$ cat src/rtl/ahci_fis_data_framer_if.sv
// Command, read-DMA payload and link-layer signals of the SATA Data FIS framer.
interface ahci_fis_data_framer_if #(
    parameter int DW_CNT_BITS = 20
);
    logic                   start;
    logic [DW_CNT_BITS-1:0] dw_cnt;
    logic [3:0]             pm_port;
    logic                   abort;
    logic                   busy;
    logic                   done;
    logic                   err;
    logic [31:0]            din;
    logic                   din_vld;
    logic                   din_re;
    logic [31:0]            dout;
    logic                   dout_vld;
    logic                   dout_hdr;
    logic                   dout_last;
    logic                   dout_re;
    logic                   fis_ack;
    logic                   fis_nak;

    // Framer side.
    modport master (
        input  start, dw_cnt, pm_port, abort,
        input  din, din_vld,
        input  dout_re, fis_ack, fis_nak,
        output busy, done, err, din_re,
        output dout, dout_vld, dout_hdr, dout_last
    );

    // Command layer, read-DMA FIFO and link layer side.
    modport slave (
        output start, dw_cnt, pm_port, abort,
        output din, din_vld,
        output dout_re, fis_ack, fis_nak,
        input  busy, done, err, din_re,
        input  dout, dout_vld, dout_hdr, dout_last
    );
endinterface

$ cat src/rtl/ahci_fis_data_framer.sv
// Splits a command's DWORD stream into header-prefixed SATA Data FISes, waiting for R_OK/R_ERR per FIS.
// Header 2 cycles after start, payload 1 cycle din->dout; single output register stalls din while dout_re=0.
module ahci_fis_data_framer #(
    parameter int MAX_FIS_DW  = 2048,
    parameter int DW_CNT_BITS = 20
) (
    input  logic                   mclk,
    input  logic                   mrst_n,
    ahci_fis_data_framer_if.master bus
);
    localparam int FCNT_BITS = $clog2(MAX_FIS_DW) + 1;
    localparam int REM_BITS  = DW_CNT_BITS + 1;

    localparam logic [REM_BITS-1:0]  MAX_REM       = REM_BITS'(MAX_FIS_DW);
    localparam logic [FCNT_BITS-1:0] MAX_FCNT      = FCNT_BITS'(MAX_FIS_DW);
    localparam logic [FCNT_BITS-1:0] FCNT_ONE      = FCNT_BITS'(1);
    localparam logic [REM_BITS-1:0]  REM_ONE       = REM_BITS'(1);
    localparam logic [7:0]           FIS_TYPE_DATA = 8'h46;

    typedef enum logic [1:0] {
        IDLE     = 2'd0,
        HDR      = 2'd1,
        DATA     = 2'd2,
        WAIT_ACK = 2'd3
    } state_t;

    typedef struct packed {
        logic [15:0] rsvd_hi;
        logic [3:0]  rsvd_lo;
        logic [3:0]  pm_port;
        logic [7:0]  fis_type;
    } hdr_t;

    state_t                 state_q, state_d;
    logic [REM_BITS-1:0]    rem_q, rem_d;
    logic [FCNT_BITS-1:0]   fcnt_q, fcnt_d;
    logic [3:0]             pm_q, pm_d;
    logic [31:0]            dout_q, dout_d;
    logic                   dout_vld_q, dout_vld_d;
    logic                   dout_hdr_q, dout_hdr_d;
    logic                   dout_last_q, dout_last_d;
    logic                   busy_q, busy_d;
    logic                   done_q, done_d;
    logic                   err_q, err_d;

    logic                   din_re;
    logic                   out_free;
    hdr_t                   hdr_w;

    always_ff @(posedge mclk or negedge mrst_n) begin
        if (!mrst_n) begin
            state_q <= IDLE;
        end else begin
            state_q <= state_d;
        end
    end

    always_ff @(posedge mclk or negedge mrst_n) begin
        if (!mrst_n) begin
            rem_q       <= '0;
            fcnt_q      <= '0;
            pm_q        <= '0;
            dout_q      <= '0;
            dout_vld_q  <= 1'b0;
            dout_hdr_q  <= 1'b0;
            dout_last_q <= 1'b0;
            busy_q      <= 1'b0;
            done_q      <= 1'b0;
            err_q       <= 1'b0;
        end else begin
            rem_q       <= rem_d;
            fcnt_q      <= fcnt_d;
            pm_q        <= pm_d;
            dout_q      <= dout_d;
            dout_vld_q  <= dout_vld_d;
            dout_hdr_q  <= dout_hdr_d;
            dout_last_q <= dout_last_d;
            busy_q      <= busy_d;
            done_q      <= done_d;
            err_q       <= err_d;
        end
    end

    always_comb begin
        state_d     = state_q;
        rem_d       = rem_q;
        fcnt_d      = fcnt_q;
        pm_d        = pm_q;
        dout_d      = dout_q;
        dout_vld_d  = dout_vld_q;
        dout_hdr_d  = dout_hdr_q;
        dout_last_d = dout_last_q;
        busy_d      = busy_q;
        done_d      = 1'b0;
        err_d       = err_q;
        din_re      = 1'b0;

        hdr_w          = '0;
        hdr_w.pm_port  = pm_q;
        hdr_w.fis_type = FIS_TYPE_DATA;

        // The output register can take a new DWORD if empty or draining this cycle.
        out_free = !dout_vld_q || bus.dout_re;

        if (dout_vld_q && bus.dout_re) begin
            dout_vld_d = 1'b0;
        end

        case (state_q)
            IDLE: begin
                if (bus.start) begin
                    rem_d   = REM_BITS'(bus.dw_cnt) + REM_ONE;
                    pm_d    = bus.pm_port;
                    busy_d  = 1'b1;
                    err_d   = 1'b0;
                    state_d = HDR;
                end
            end
            HDR: begin
                if (out_free) begin
                    dout_d      = hdr_w;
                    dout_vld_d  = 1'b1;
                    dout_hdr_d  = 1'b1;
                    dout_last_d = 1'b0;
                    fcnt_d      = (rem_q >= MAX_REM) ? MAX_FCNT : rem_q[FCNT_BITS-1:0];
                    state_d     = DATA;
                end
            end
            DATA: begin
                din_re = bus.din_vld && out_free;
                if (din_re) begin
                    dout_d      = bus.din;
                    dout_vld_d  = 1'b1;
                    dout_hdr_d  = 1'b0;
                    dout_last_d = (fcnt_q == FCNT_ONE);
                    fcnt_d      = fcnt_q - FCNT_ONE;
                    rem_d       = rem_q - REM_ONE;
                    if (fcnt_q == FCNT_ONE) begin
                        state_d = WAIT_ACK;
                    end
                end
            end
            WAIT_ACK: begin
                // The link only reports a result once it has taken the final DWORD.
                if (!dout_vld_q) begin
                    if (bus.fis_nak) begin
                        done_d  = 1'b1;
                        err_d   = 1'b1;
                        busy_d  = 1'b0;
                        state_d = IDLE;
                    end else if (bus.fis_ack) begin
                        if (rem_q == '0) begin
                            done_d  = 1'b1;
                            err_d   = 1'b0;
                            busy_d  = 1'b0;
                            state_d = IDLE;
                        end else begin
                            state_d = HDR;
                        end
                    end
                end
            end
            default: begin
                state_d = IDLE;
            end
        endcase

        if (bus.abort && (state_q != IDLE)) begin
            state_d    = IDLE;
            dout_vld_d = 1'b0;
            done_d     = 1'b1;
            err_d      = 1'b1;
            busy_d     = 1'b0;
        end
    end

    assign bus.din_re    = din_re;
    assign bus.dout      = dout_q;
    assign bus.dout_vld  = dout_vld_q;
    assign bus.dout_hdr  = dout_hdr_q;
    assign bus.dout_last = dout_last_q;
    assign bus.busy      = busy_q;
    assign bus.done      = done_q;
    assign bus.err       = err_q;
endmodule

$ cat src/flat_wrapper.sv
// flat-port wrapper written by rule: the top's interface ports become plain ports
module ahci_fis_data_framer_flat 
#(
    parameter int MAX_FIS_DW  = 2048,
    parameter int DW_CNT_BITS = 20
)
  (mclk, mrst_n, bus_start, bus_dw_cnt, bus_pm_port, bus_abort, bus_din, bus_din_vld, bus_dout_re, bus_fis_ack, bus_fis_nak, bus_busy, bus_done, bus_err, bus_din_re, bus_dout, bus_dout_vld, bus_dout_hdr, bus_dout_last);
  ahci_fis_data_framer_if #(.DW_CNT_BITS(DW_CNT_BITS)) bus_i ();
  input  logic mclk;
  input  logic mrst_n;
  input wire logic [$bits(bus_i.start)-1:0] bus_start;
  input wire logic [$bits(bus_i.dw_cnt)-1:0] bus_dw_cnt;
  input wire logic [$bits(bus_i.pm_port)-1:0] bus_pm_port;
  input wire logic [$bits(bus_i.abort)-1:0] bus_abort;
  input wire logic [$bits(bus_i.din)-1:0] bus_din;
  input wire logic [$bits(bus_i.din_vld)-1:0] bus_din_vld;
  input wire logic [$bits(bus_i.dout_re)-1:0] bus_dout_re;
  input wire logic [$bits(bus_i.fis_ack)-1:0] bus_fis_ack;
  input wire logic [$bits(bus_i.fis_nak)-1:0] bus_fis_nak;
  output wire logic [$bits(bus_i.busy)-1:0] bus_busy;
  output wire logic [$bits(bus_i.done)-1:0] bus_done;
  output wire logic [$bits(bus_i.err)-1:0] bus_err;
  output wire logic [$bits(bus_i.din_re)-1:0] bus_din_re;
  output wire logic [$bits(bus_i.dout)-1:0] bus_dout;
  output wire logic [$bits(bus_i.dout_vld)-1:0] bus_dout_vld;
  output wire logic [$bits(bus_i.dout_hdr)-1:0] bus_dout_hdr;
  output wire logic [$bits(bus_i.dout_last)-1:0] bus_dout_last;
  assign bus_i.start = bus_start;
  assign bus_i.dw_cnt = bus_dw_cnt;
  assign bus_i.pm_port = bus_pm_port;
  assign bus_i.abort = bus_abort;
  assign bus_i.din = bus_din;
  assign bus_i.din_vld = bus_din_vld;
  assign bus_i.dout_re = bus_dout_re;
  assign bus_i.fis_ack = bus_fis_ack;
  assign bus_i.fis_nak = bus_fis_nak;
  assign bus_busy = bus_i.busy;
  assign bus_done = bus_i.done;
  assign bus_err = bus_i.err;
  assign bus_din_re = bus_i.din_re;
  assign bus_dout = bus_i.dout;
  assign bus_dout_vld = bus_i.dout_vld;
  assign bus_dout_hdr = bus_i.dout_hdr;
  assign bus_dout_last = bus_i.dout_last;
  ahci_fis_data_framer #(.MAX_FIS_DW(MAX_FIS_DW), .DW_CNT_BITS(DW_CNT_BITS)) u_core (.mclk(mclk), .mrst_n(mrst_n), .bus(bus_i));
endmodule
$ cat config.mk
export PLATFORM = ihp-sg13g2
export DESIGN_NAME = ahci_fis_data_framer_flat
export DESIGN_NICKNAME = d
export VERILOG_FILES = /design/src/rtl/ahci_fis_data_framer_if.sv /design/src/rtl/ahci_fis_data_framer.sv /design/src/flat_wrapper.sv
export SDC_FILE = /design/constraint.sdc
export NUM_CORES = 1
export LEC_CHECK = 0
export BUFFER_PORTS_ARGS = -buffer_cell sg13g2_buf_2
export CORE_ASPECT_RATIO = 2
export CORE_MARGIN = 24
export CORE_UTILIZATION = 55
export CTS_CLUSTER_DIAMETER = 120
export CTS_CLUSTER_SIZE = 7
export DETAILED_ROUTE_END_ITERATION = 10
export GPL_TIMING_DRIVEN = 0
export PLACE_DENSITY = 0.81
export SYNTH_ARGS = -nofsm -noshare
export SYNTH_HDL_FRONTEND = slang
export SYNTH_SLANG_ARGS = --single-unit
$ cat constraint.sdc
create_clock -name mclk -period 3.35 [get_ports mclk]
set_input_delay 0.67 -clock mclk [delete_from_list [all_inputs] [get_ports mclk]]
set_output_delay 0.67 -clock mclk [all_outputs]
set_load 0.01 [all_outputs]
Yosys cells after proc, flatten, opt, wreduce, memory -nomap -nowiden:

Cells that the tools add are included.

* word-level logic and storage cells: 95
* register bits: 77
* output and inout bits: 39
* input bits: 64

* magnitude comparators: 1
* reductions and logical operators: 16
* muxes and demuxes: 50
* equality and inequality tests: 14
* add/subtract/negate cells: 3

Operator list (count)
* 32-bit two-way mux: 2
* 32-bit one-hot mux with 2 select lines: 1
* 21-bit two-way mux: 2
* 21-bit one-hot mux with 2 select lines: 1
* 12-bit two-way mux: 3
* 1-bit two-way mux: 26
* 12-bit one-hot mux with 2 select lines: 1
* 20-bit by 1-bit adder with 21-bit output, second input constant: 1
* 21-bit by 12-bit greater-or-equal comparator with 1-bit output, second input constant: 1
* 21-bit logical NOT: 1
* 21-bit by 1-bit subtractor with 21-bit output, second input constant: 1
* 2-bit two-way mux: 8
* 12-bit by 1-bit equality test with 1-bit output, second input constant: 1
* 12-bit by 1-bit subtractor with 12-bit output, second input constant: 1
* 1-bit one-hot mux with 2 select lines: 5
* 3-bit by 1-bit != test with 1-bit output, second input constant: 3
* 2-bit one-hot mux with 4 select lines: 1
* 3-bit AND reduction: 2
* 6-bit AND reduction: 1
* 2-bit nonzero test: 3
* 5-bit AND reduction: 1
* 2-bit equality test, second input constant: 2
* 2-bit by 1-bit != test with 1-bit output, second input constant: 2
* 4-bit by 2-bit != test with 1-bit output, second input constant: 1
* 11 further kinds: 13

Logic depth before layout (Yosys ltp):

Gate-level depths: netlist of the first run.

* word-level depth: 7
* gate-level depth with buffers: 9
* gate-level depth less buffers: 6

Worst setup path before layout of the first run:

Ideal clock, no wire load.

* path type: input to output
* start: input bus_dout_re
* end: output bus_din_re
* stages on the path: 4
* buffers on the path: 1
* data required time: 2.680 ns
* arrival: 1.052 ns
* slack: 1.628 ns
* cells stage by stage: nand2b_1 > nand3_1 > buf_1 > inv_2

* cells in the longest elaborated chain, start to end: 3

RTL lines
* from (decl): RTL line flat_wrapper.sv:17 `input wire logic [$bits(bus_i.dout_re)-1:0] bus_dout_re;`
* 1-bit logical OR: RTL line ahci_fis_data_framer.sv:103 `out_free = !dout_vld_q || bus.dout_re;`
* 1-bit logical AND: RTL line ahci_fis_data_framer.sv:130 `din_re = bus.din_vld && out_free;`
* 1-bit two-way mux: RTL line ahci_fis_data_framer.sv:109 `case (state_q)`
* to (decl): RTL line flat_wrapper.sv:23 `output wire logic [$bits(bus_i.din_re)-1:0] bus_din_re;`

Every way passes these cells.

Worst setup path in the final report of the first run:

* start: register u_core.state_q[1]
* end: output bus_din_re

* cells in the longest elaborated chain, start to end: 2

RTL lines
* from (decl): RTL line ahci_fis_data_framer.sv:34 `state_t state_q, state_d;`
* from (signal assigned): RTL line ahci_fis_data_framer.sv:54 `state_q <= state_d;`
* 2-bit equality test: RTL line ahci_fis_data_framer.sv:109
* 1-bit two-way mux: RTL line ahci_fis_data_framer.sv:109

Every way passes these cells.

==> impl_metrics.ini, run 1 <==
[drt]
dr.pass1.iters = 4
metal3WireLength_um = 7730
detail_route.wl_per_cell_um = 28.9
via_per_inst = 6.60
route.top_layer_used = Metal5
wl_metal2_um = 11000
drcViolationCount = 0
vias = 4562
wl_metal4_um = 1220
ant_nets = 0
drt_iter0_drc = 438
finalWirelength_um = 20000

[worst_setup_path]
required_ps = 2680
crit_arrival_ps = 1350
crit_top_cell = buf_1
slowest_stage = nor2b_2
crit_chain = buf_4 -> buf_1 -> nor2b_2 -> nand3_1 -> buf_1 -> inv_2 -> buf_2
worstPathMaxFanout = 8
end_kind = output port
worstSetupStartpointType = register
slowest_delay_ps = 180
path_class = register to output port

[cts]
clockRootBuffer = buf_8
htreeDepth = 4
clk_latency_ps = 300
ctsHoldBuffers = 0
cts_setup_buffers = 0
cts.sinks = 77
clk_path_buf_depth = 2
cts_tree = done
cts-resized-gates = 0
clk_pin_slew_ps = 30
numCtsBuffers = 17

[sta]
fin_setup_tns_ps = 0
clock_skew_ps = 6.85
worst_pin_slew_ps = 383
min_period_ps = 2020
finalSetupViolCount = 0
fmax_mhz = 494
drv_fanout = 1
maxSlewViolCount = 0
slew_headroom = 0.847
hold_viol = 0
timing.final.ws_setup_ps = 1330
rsz0062_at_grt = no
period_share = 0.604

[floorplan]
core_area_mm2 = 0.0147
std_cell_rows = 45
die_area_mm2 = 0.0297
num_tap_cells = 0
dieHeight_um = 221
die_x_um = 135
start_util = 0.560
io-pin-count = 103

[synth]
ys_seq_elements = 77
yosysWarnings = 1
avgSynthCellArea_um2 = 15.4
yosys.area.top_type_share = 0.458
synth_top_cell_by_area = dfrbpq_1
synth_compound_area_frac = 0.164
synth-xor-area-share = 0.0300
yosysSeqAreaShare = 0.458
synth-simple-area-share = 0.233
ys_top_cells_by_area = dfrbpq_1 (46%), o21ai_1 (8.5%), nand3_1 (5.0%), a21oi_1 (3.2%), mux2_1 (3.1%)
synth_mux_area_frac = 0.0309
synth_top_flop_cell = dfrbpq_1
syn_nets = 598
synth_comb_area_leader = simple AND/OR/NAND/NOR gates
synthesis.area_mm2 = 0.00823
yosys.cell_types.count = 33
synthCells = 534

[grt]
grt_pass1_wl_um = 30400
grt.overflow.total = 0
grt_use_total = 0.0937
grt_start_max_net_pins = 17
grt_pass1_vias = 4308
antenna_found_initial = 0

[cells_and_area]
drive_gt1_frac = 0.205
syn2layout_area_growth_pct = 23.5
nets = 754
n_antenna_cell = 0
fin_util = 0.692
fin_cells = 691

[flow_run]
drv_cap = 0

[hold_path]
min_path_type = register to register

[power]
peakVddDrop_uv = 4750
total_power_mw = 4.28
p_leak_nw = 357
powerDensity_mw_per_mm2 = 421

[outcome]
outcome = finished with violations
violations = fanout limit

[placement]
post-place-cells = 671
place_congestion = 0.579
portBuffers = 98
dp_worst_setup_slack_ps = 1100
hpwl_um = 16100
## cell usage in the layout, fill, tap and decap left out
cell type / Yosys / layout
a22oi_1: 12 / 12
buf_1: 23 / 62
buf_4: 4 / 4
nand3_1: 45 / 45
nor4_2: 5 / 5
buf_8: 1 / 2
nor3_1: 25 / 25
or2_1: 7 / 7
buf_16: 2 / 18
nor2_2: 1 / 1
nor2b_2: 1 / 1
nand4_1: 10 / 10
nor4_1: 4 / 4
xnor2_1: 8 / 8
nor2b_1: 6 / 6
xor2_1: 9 / 9
inv_2: 1 / 1
and2_1: 13 / 13
a21oi_1: 29 / 29
a221oi_1: 11 / 11
buf_2: 12 / 110
nand2_1: 29 / 29
or3_1: 10 / 10
nand3b_1: 1 / 1
inv_1: 43 / 46
a21o_1: 8 / 8
dfrbpq_1: 77 / 77
nand2b_1: 10 / 10
o21ai_1: 77 / 77
nor2_1: 28 / 28
mux2_1: 14 / 14
and4_1: 4 / 4
or4_1: 4 / 4
## registers in the layout (all words and copies together) (netlist names)
register	cells
u_core.pm_q	4
u_core.bus.err	1
u_core.bus.dout_vld	1
u_core.bus.done	1
u_core.bus.dout	32
u_core.bus.dout_hdr	1
u_core.bus.dout_last	1
u_core.bus.busy	1
u_core.fcnt_q	12
u_core.rem_q	21
u_core.state_q	2
## synthesized netlist by cell type (all sizes together), types with 10 or more instances
cell	number
a21oi	29
a221oi	11
a22oi	12
and2	13
buf	42
dfrbpq	77
inv	44
mux2	14
nand2	29
nand2b	10
nand3	45
nand4	10
nor2	29
nor3	25
o21ai	77
or3	10
## path summary, 6_finish.rpt
kind	from	to	slack, ps	cells past startpoint
worst max-delay path	u_core.state_q[1]$_DFFE_PN0P_	bus_din_re	1330	7
worst min-delay path	u_core.bus.dout[20]$_DFFE_PN0P_	u_core.bus.dout[20]$_DFFE_PN0P_	290	2
worst max register to register	u_core.state_q[1]$_DFFE_PN0P_	u_core.bus.dout[11]$_DFFE_PN0P_	1460	11
worst min register to register	u_core.bus.dout[20]$_DFFE_PN0P_	u_core.bus.dout[20]$_DFFE_PN0P_	290	2
max in group asynchronous	mrst_n	u_core.bus.dout[11]$_DFFE_PN0P_	1700	5
min in group asynchronous	mrst_n	u_core.fcnt_q[10]$_DFFE_PN0P_	700	2
## area by class of cell
cell class,instances,area [um^2]
fill,689,4530
sequential,77,3770
multi-input combinational,371,3770
timing repair buffer,137,1170
clock buffer,17,749
buffer,42,448
inverter,44,241
clock inverter,3,16.3
## logic make-up (layout without fill, tap and decap cells)
kind of cell | after synthesis | in the layout
flip-flops | 77 | 77
multiplexers | 14 | 14
buffers and inverters | 86 | 243
AO/OA/AOI/OAI | 137 | 137
XOR/XNOR | 17 | 17
AND/OR/NAND/NOR | 203 | 203
## worst max-delay path, delay by kind of cell (launching register included)
kind | cells | cell delay [ps]
buf+inv | 5 | 620
flops | 1 | 170
simple gates | 2 | 270
## routing by layer
| metal | up-vias | track usage |
|---|---|---|
| Metal1 | 2245 | - |
| Metal2 | 2123 | 0.263 |
| Metal3 | 192 | 0.123 |
| Metal4 | 2 | 0.00528 |
| Metal5 | - | 0 |
## report_power, final
part           internal, mW  switching (mW)  total [mW]
Clock                 0.716           0.301        1.02
Combinational         0.538           0.769        1.31
Sequential             1.77           0.185        1.95
## per-stage QoR
step                      hold WS (ps)  cell area [um^2]
after floorplan                    272              8230
after global placement             276              9120
after detailed placement           280              9400
after CTS                          289             10200
after global routing               304             10200
final                              287             10200
Power figures use the tool's default switching activity.
==> run 2: changes to the inputs <==
--- a/config.mk
+++ b/config.mk
@@ -5,15 +5,16 @@
 export SDC_FILE = /design/constraint.sdc
 export NUM_CORES = 1
 export LEC_CHECK = 0
+export ABC_AREA = 1
 export BUFFER_PORTS_ARGS = -buffer_cell sg13g2_buf_2
 export CORE_ASPECT_RATIO = 2
 export CORE_MARGIN = 24
-export CORE_UTILIZATION = 55
+export CORE_UTILIZATION = 49
 export CTS_CLUSTER_DIAMETER = 120
 export CTS_CLUSTER_SIZE = 7
 export DETAILED_ROUTE_END_ITERATION = 10
 export GPL_TIMING_DRIVEN = 0
-export PLACE_DENSITY = 0.81
+export PLACE_DENSITY = 0.77
 export SYNTH_ARGS = -nofsm -noshare
 export SYNTH_HDL_FRONTEND = slang
 export SYNTH_SLANG_ARGS = --single-unit
==> constraint.sdc (replaced) <==
create_clock -name mclk -period 1.6 [get_ports mclk]
set_input_delay 0.32 -clock mclk [delete_from_list [all_inputs] [get_ports mclk]]
set_output_delay 0.32 -clock mclk [all_outputs]
set_load 0.01 [all_outputs]
==> run 2 against run 1 <==
Sequential share of layout area grew 0.18 points. Critical path depth grew 10. Clock-buffer cell count grew 12. Non-clock buffer count grew 42. Clock power grew 120%. Die area grew 0.93%. The run ends with fanout limit, setup timing unresolved. Wire length grew 0.54%. Largest power group unchanged. Final cell count grew 8.5%.
==> impl_metrics.ini, run 2 <==
[outcome]
outcome = finished with violations
violations = fanout limit, setup timing

[cells_and_area]
syn2layout_area_growth_pct = 36.4
layout_commonest_cell = buf_1
largest_register_ffs = 32
drive_gt1_frac = 0.237
design_area_mm2 = 0.0101
nFillCells = 714
mostFrequentLayoutCells = buf_1 (113), buf_2 (112), inv_1 (89)
n_antenna_cell = 0
nets = 801
fin_cells = 750

[cts]
cts_tree = done
clk_pin_slew_ps = 30
cts.sinks = 77
clk_latency_ps = 290
htreeDepth = 4
ctsHoldBuffers = 0
clk_path_buf_depth = 2
clockRootBuffer = buf_8
numCtsBuffers = 17

[drt]
vias = 4555
ant_nets = 0
drt_iter0_drc = 423
finalWirelength_um = 20100
metal3WireLength_um = 7640
detail_route.wl_per_cell_um = 26.8
dr.pass1.iters = 4
wl_metal4_um = 1700
via_per_inst = 6.07
wl_metal2_um = 10800
drcViolationCount = 0

[synth]
avgSynthCellArea_um2 = 14.3
yosysWarnings = 1
synth_top_flop_cell = dfrbpq_1
ys_seq_elements = 77
yosysSeqAreaShare = 0.508
yosysMostFrequentCell = inv_1
ys_top_cells_by_area = dfrbpq_1 (51%), o21ai_1 (11%), nand2_1 (6.6%), inv_1 (6.5%), a21oi_1 (5.7%)
yosys.area.top_type_share = 0.508
synth_common_cells = inv_1 (89), o21ai_1 (86), dfrbpq_1 (77), nand2_1 (68), a21oi_1 (47)
synthesis.area_mm2 = 0.00743
yosys.cell_types.count = 24
synth_top_cell_by_area = dfrbpq_1
synthCells = 518
syn_nets = 582

[floorplan]
die_x_um = 135
std_cell_rows = 45
start_util = 0.503
io-pin-count = 103
core_area_mm2 = 0.0148
die_area_mm2 = 0.0300
num_tap_cells = 0
dieHeight_um = 222

[sta]
drv_fanout = 1
period_share = 1.15
clock_skew_ps = 4.93
fmax_mhz = 545
rsz0062_at_grt = yes
worst_pin_slew_ps = 304
slew_headroom = 0.879
maxSlewViolCount = 0
min_period_ps = 1840
timing.final.ws_setup_ps = -236
finalSetupViolCount = 12
hold_viol = 0

[flow_run]
drv_cap = 0

[grt]
antenna_found_initial = 0
grt.busiest_layer = Metal2
use_metal2 = 0.262
grt.overflow.total = 0
grt_use_metal4 = 0.00829
grt_start_max_net_pins = 17
grt_pass1_vias = 4477
metal3_usage = 0.123
grt_pass1_wl_um = 30600
grt_use_total = 0.0941

[placement]
hpwl_um = 14600
place_congestion = 0.526
dpl-instance-area_mm2 = 0.00864
post-place-cells = 654
portBuffers = 102

[power]
powerDensity_mw_per_mm2 = 909
total_power_mw = 9.21
peakVddDrop_uv = 9370
p_leak_nw = 365

[worst_setup_path]
worstPathMaxFanout = 3
end_kind = register
slowest_delay_ps = 190
worstSetupStartpointType = register
path_class = register to register
slowest_stage = dfrbpq_2
crit_arrival_ps = 2020
crit_chain = nor3_2 -> nand2_2 -> nor2_2 -> nand2_2 -> nor2_2 -> nand2_2 -> nor2_2 -> nand2_2 -> nor2_2 -> nand3_1 -> inv_1 -> nand2_2 -> nor2_2 -> nor2_2 -> nand2_2 -> nand3_1 -> a21o_1
required_ps = 1780

[hold_path]
min_path_type = primary input to register
-- run 2: per-stage QoR --
step | utilization | worst slack, ps | setup TNS [ps] | hold slack, ps
after floorplan | - | -335 | -1540 | 276
after global placement | 0.568 | -770 | -10550 | 278
after detailed placement | 0.585 | -827 | -21530 | 287
after CTS | 0.694 | -111 | -775 | 175
after global routing | 0.686 | -331 | -3280 | 176
final | 0.686 | -236 | -1840 | 196
-- run 2: cell type report --
cell class	instances	area, um^2	share of cell area
inverters	89	490	0.0483
clock inverters	3	16.3	0.00161
flip-flops and latches	77	3780	0.373
multi-input cells	331	3110	0.307
repair buffers	201	1740	0.172
plain buffers	20	161	0.0159
clock buffers	29	836	0.0825
-- run 2: final timing paths --
| kind | start | end | slack (ps) | cells after the start |
|---|---|---|---|---|
| setup / recovery | u_core.rem_q[1]$_DFFE_PN0P_ | u_core.bus.busy$_DFFE_PN0P_ | -240 | 17 |
| hold / removal | bus_din[15] | u_core.bus.dout[15]$_DFFE_PN0P_ | 200 | 3 |
| setup reg to reg | u_core.rem_q[1]$_DFFE_PN0P_ | u_core.bus.busy$_DFFE_PN0P_ | -240 | 17 |
| hold reg to reg | u_core.bus.dout_last$_DFFE_PN0P_ | u_core.bus.dout_last$_DFFE_PN0P_ | 290 | 2 |
| max in group asynchronous | mrst_n | u_core.bus.dout[14]$_DFFE_PN0P_ | 470 | 5 |
| min in group asynchronous | mrst_n | u_core.rem_q[16]$_DFFE_PN0P_ | 510 | 3 |
-- run 2: critical path: cells and delay by family (launching register included) --
kind	cells	cell delay, ps
compound gates	1	150
buf+inv	1	60
flops	1	190
simple gates	15	1310
-- run 2: power by group --
| group | internal (mW) | total (mW) | switching, mW |
|---|---|---|---|
| registers | 3.77 | 4.10 | 0.334 |
| logic | 1.11 | 2.87 | 1.76 |
| clock network | 1.58 | 2.24 | 0.657 |
| total | 6.47 | 9.21 | 2.75 |
-- run 2: cells by family after synthesis --
kind of cell           share of synthesized area
multiplexers                             0.00977
buffers and inverters                     0.0867
flip-flops                                 0.508
AO/OA/AOI/OAI                              0.188
XOR/XNOR                                  0.0254
AND/OR/NAND/NOR                            0.182
-- run 2: timing repair --
item | in CTS | in global routing
gates cloned | 0 | 0
setup buffers | 94 | 16
hold endpoints to repair | 0 | 0
pin swaps | 26 | 19
setup endpoints to repair | 62 | 64
resized for setup | 23 | 21
-- run 2: layer usage --
layer,vias to the layer above,share of wire
Metal3,236,0.38
Metal5,-,0.00015
Metal4,2,0.085
Metal2,2102,0.54
Metal1,2215,-
==> run 3: changes to the inputs <==
--- a/config.mk
+++ b/config.mk
@@ -9,12 +9,13 @@
 export BUFFER_PORTS_ARGS = -buffer_cell sg13g2_buf_2
 export CORE_ASPECT_RATIO = 2
 export CORE_MARGIN = 24
-export CORE_UTILIZATION = 49
+export CORE_UTILIZATION = 50
+export CTS_BUF_LIST = sg13g2_buf_8
 export CTS_CLUSTER_DIAMETER = 120
 export CTS_CLUSTER_SIZE = 7
 export DETAILED_ROUTE_END_ITERATION = 10
 export GPL_TIMING_DRIVEN = 0
-export PLACE_DENSITY = 0.77
+export PLACE_DENSITY = 0.79
 export SYNTH_ARGS = -nofsm -noshare
 export SYNTH_HDL_FRONTEND = slang
 export SYNTH_SLANG_ARGS = --single-unit
==> run 3 against run 2 <==
First-iteration DRC count decreased by 28%. Clock-buffer cell count is 12 lower. Final cell count rose by 0.93%. Hold slack gained 60 ps. The flow still finishes with violations (fanout limit, setup timing). Largest cell class unchanged. Core utilization is 0.30 points higher. Highest routed layer is now Metal4.
==> impl_metrics.ini, run 3 (synthesized netlist as in run 2, its figures left out) <==
[drt]
finalWirelength_um = 19000
drcViolationCount = 0
drt_iter0_drc = 304
detail_route.wl_per_cell_um = 25.1
dr.pass1.iters = 5
via_per_inst = 5.82
vias = 4409
ant_nets = 0

[worst_setup_path]
worstSetupStartpointType = register
r2r_slack_ps = -160
worstPathMaxFanout = 3
worstReg2RegEnd = u_core.rem_q[19]$_DFFE_PN0P_
required_ps = 1710
crit_arrival_ps = 1870
end_kind = register
critPathLaunch = u_core.rem_q[2]$_DFFE_PN0P_
r2r_start = u_core.rem_q[2]$_DFFE_PN0P_
ff2ff_path_depth = 19
path_class = register to register
crit_path_end = u_core.rem_q[19]$_DFFE_PN0P_

[floorplan]
num_tap_cells = 0
start_util = 0.520
std_cell_rows = 44
dieHeight_um = 220
die_x_um = 134
io-pin-count = 103
die_area_mm2 = 0.0296
core_area_mm2 = 0.0143

[power]
powerDensity_mw_per_mm2 = 836
peakVddDrop_uv = 11100
p_leak_nw = 339

[cells_and_area]
syn2layout_area_growth_pct = 32.5
n_antenna_cell = 0
nFillCells = 719
design_area_mm2 = 0.00984
largest_register_ffs = 32
layout_commonest_cell = buf_2
mostFrequentLayoutCells = buf_2 (111), buf_1 (109), inv_1 (100)
drive_gt1_frac = 0.239
nets = 808

[placement]
portBuffers = 102
place_congestion = 0.575
hpwl_um = 14300
dpl-instance-area_mm2 = 0.00863
dp_worst_setup_slack_ps = -828

[sta]
fmax_mhz = 569
hold_viol = 0
period_share = 1.10
timing.final.ws_setup_ps = -156
rsz0062_at_grt = yes
slew_headroom = 0.868
min_period_ps = 1760
finalSetupViolCount = 11
maxSlewViolCount = 0
clock_skew_ps = 4.28
worst_pin_slew_ps = 332
drv_fanout = 1

[cts]
htreeDepth = 4
clk_pin_slew_ps = 30
cts.sinks = 77
cts_tree = done
ctsHoldBuffers = 0
numCtsBuffers = 17
clk_path_buf_depth = 2
clockRootBuffer = buf_8
clk_latency_ps = 230

[grt]
grt.overflow.total = 0
grt_pass1_vias = 4316
grt_pass1_wl_um = 28700
grt_start_max_net_pins = 17
antenna_found_initial = 0
grt_use_total = 0.0887

[hold_path]
min_path_type = primary input to register

[flow_run]
drv_cap = 0

[outcome]
outcome = finished with violations
violations = fanout limit, setup timing
-- run 3: timing repair --
action,CTS,global route
pin swaps,27,26
endpoints found under the setup margin,62,62
gates resized for setup,23,26
setup buffers,91,28
-- run 3: critical path, cell delays in order (launching register included) --
cell      delay, ps
dfrbpq_2        190
nor3_2          120
nand2_2          80
nor2_2           80
nand2_2          60
nor2_2           70
nand2_2          60
nor2_2           70
nand2_2          70
nor2_2           80
nand3_1         130
inv_1            80
nand2_2          80
nor2_2           90
nand3_1         110
nand2_1          60
nor2b_1          40
nor2_1           50
nand2_1          70
nand2_2          30
-- run 3: routing by layer --
layer,vias to the layer above,wire (um),GRT usage
Metal3,197,7380,0.120
Metal2,1980,10300,0.237
Metal4,0,1350,0.0112
Metal1,2232,-,-
Metal5,-,0,0
-- run 3: worst min path at each step --
stage	startpoint	end	slack, ps	cells past startpoint
2_1_floorplan	u_core.fcnt_q[6]$_DFFE_PN0P_	u_core.fcnt_q[6]$_DFFE_PN0P_	280	2
3_5_place_dp	u_core.bus.dout_last$_DFFE_PN0P_	u_core.bus.dout_last$_DFFE_PN0P_	290	2
6_report	bus_din[27]	u_core.bus.dout[27]$_DFFE_PN0P_	260	3
3_3_place_gp	u_core.bus.dout_last$_DFFE_PN0P_	u_core.bus.dout_last$_DFFE_PN0P_	280	2
5_1_grt	bus_din[27]	u_core.bus.dout[27]$_DFFE_PN0P_	230	3
4_1_cts	bus_din[27]	u_core.bus.dout[27]$_DFFE_PN0P_	240	3
-- run 3: area by class of cell --
class,count,area [um^2],area share
buffer,20,161,0.0164
clock buffer,17,401,0.0407
clock inverter,15,81.6,0.00829
inverter,89,492,0.0500
multi-input combinational,331,3130,0.318
sequential,77,3780,0.384
timing repair buffer,208,1800,0.183
-- run 3: per-stage QoR --
step           TNS [ps]  instances  hold WS (ps)  total power, mW   util
4_1_cts            -933        763           239             8.10  0.685
5_1_grt           -2600        757           234             8.68  0.689
3_3_place_gp     -10710        620           277             6.32  0.587
2_1_floorplan     -1540        518           276             5.52      -
6_report          -1090        757           256             8.23  0.689
3_5_place_dp     -19060        652           286             6.55  0.604
-- run 3: report_power, final --
part	internal (mW)	switching, mW
Clock	0.801	0.546
Combinational	1.10	1.68
Sequential	3.77	0.328
Total	5.67	2.56
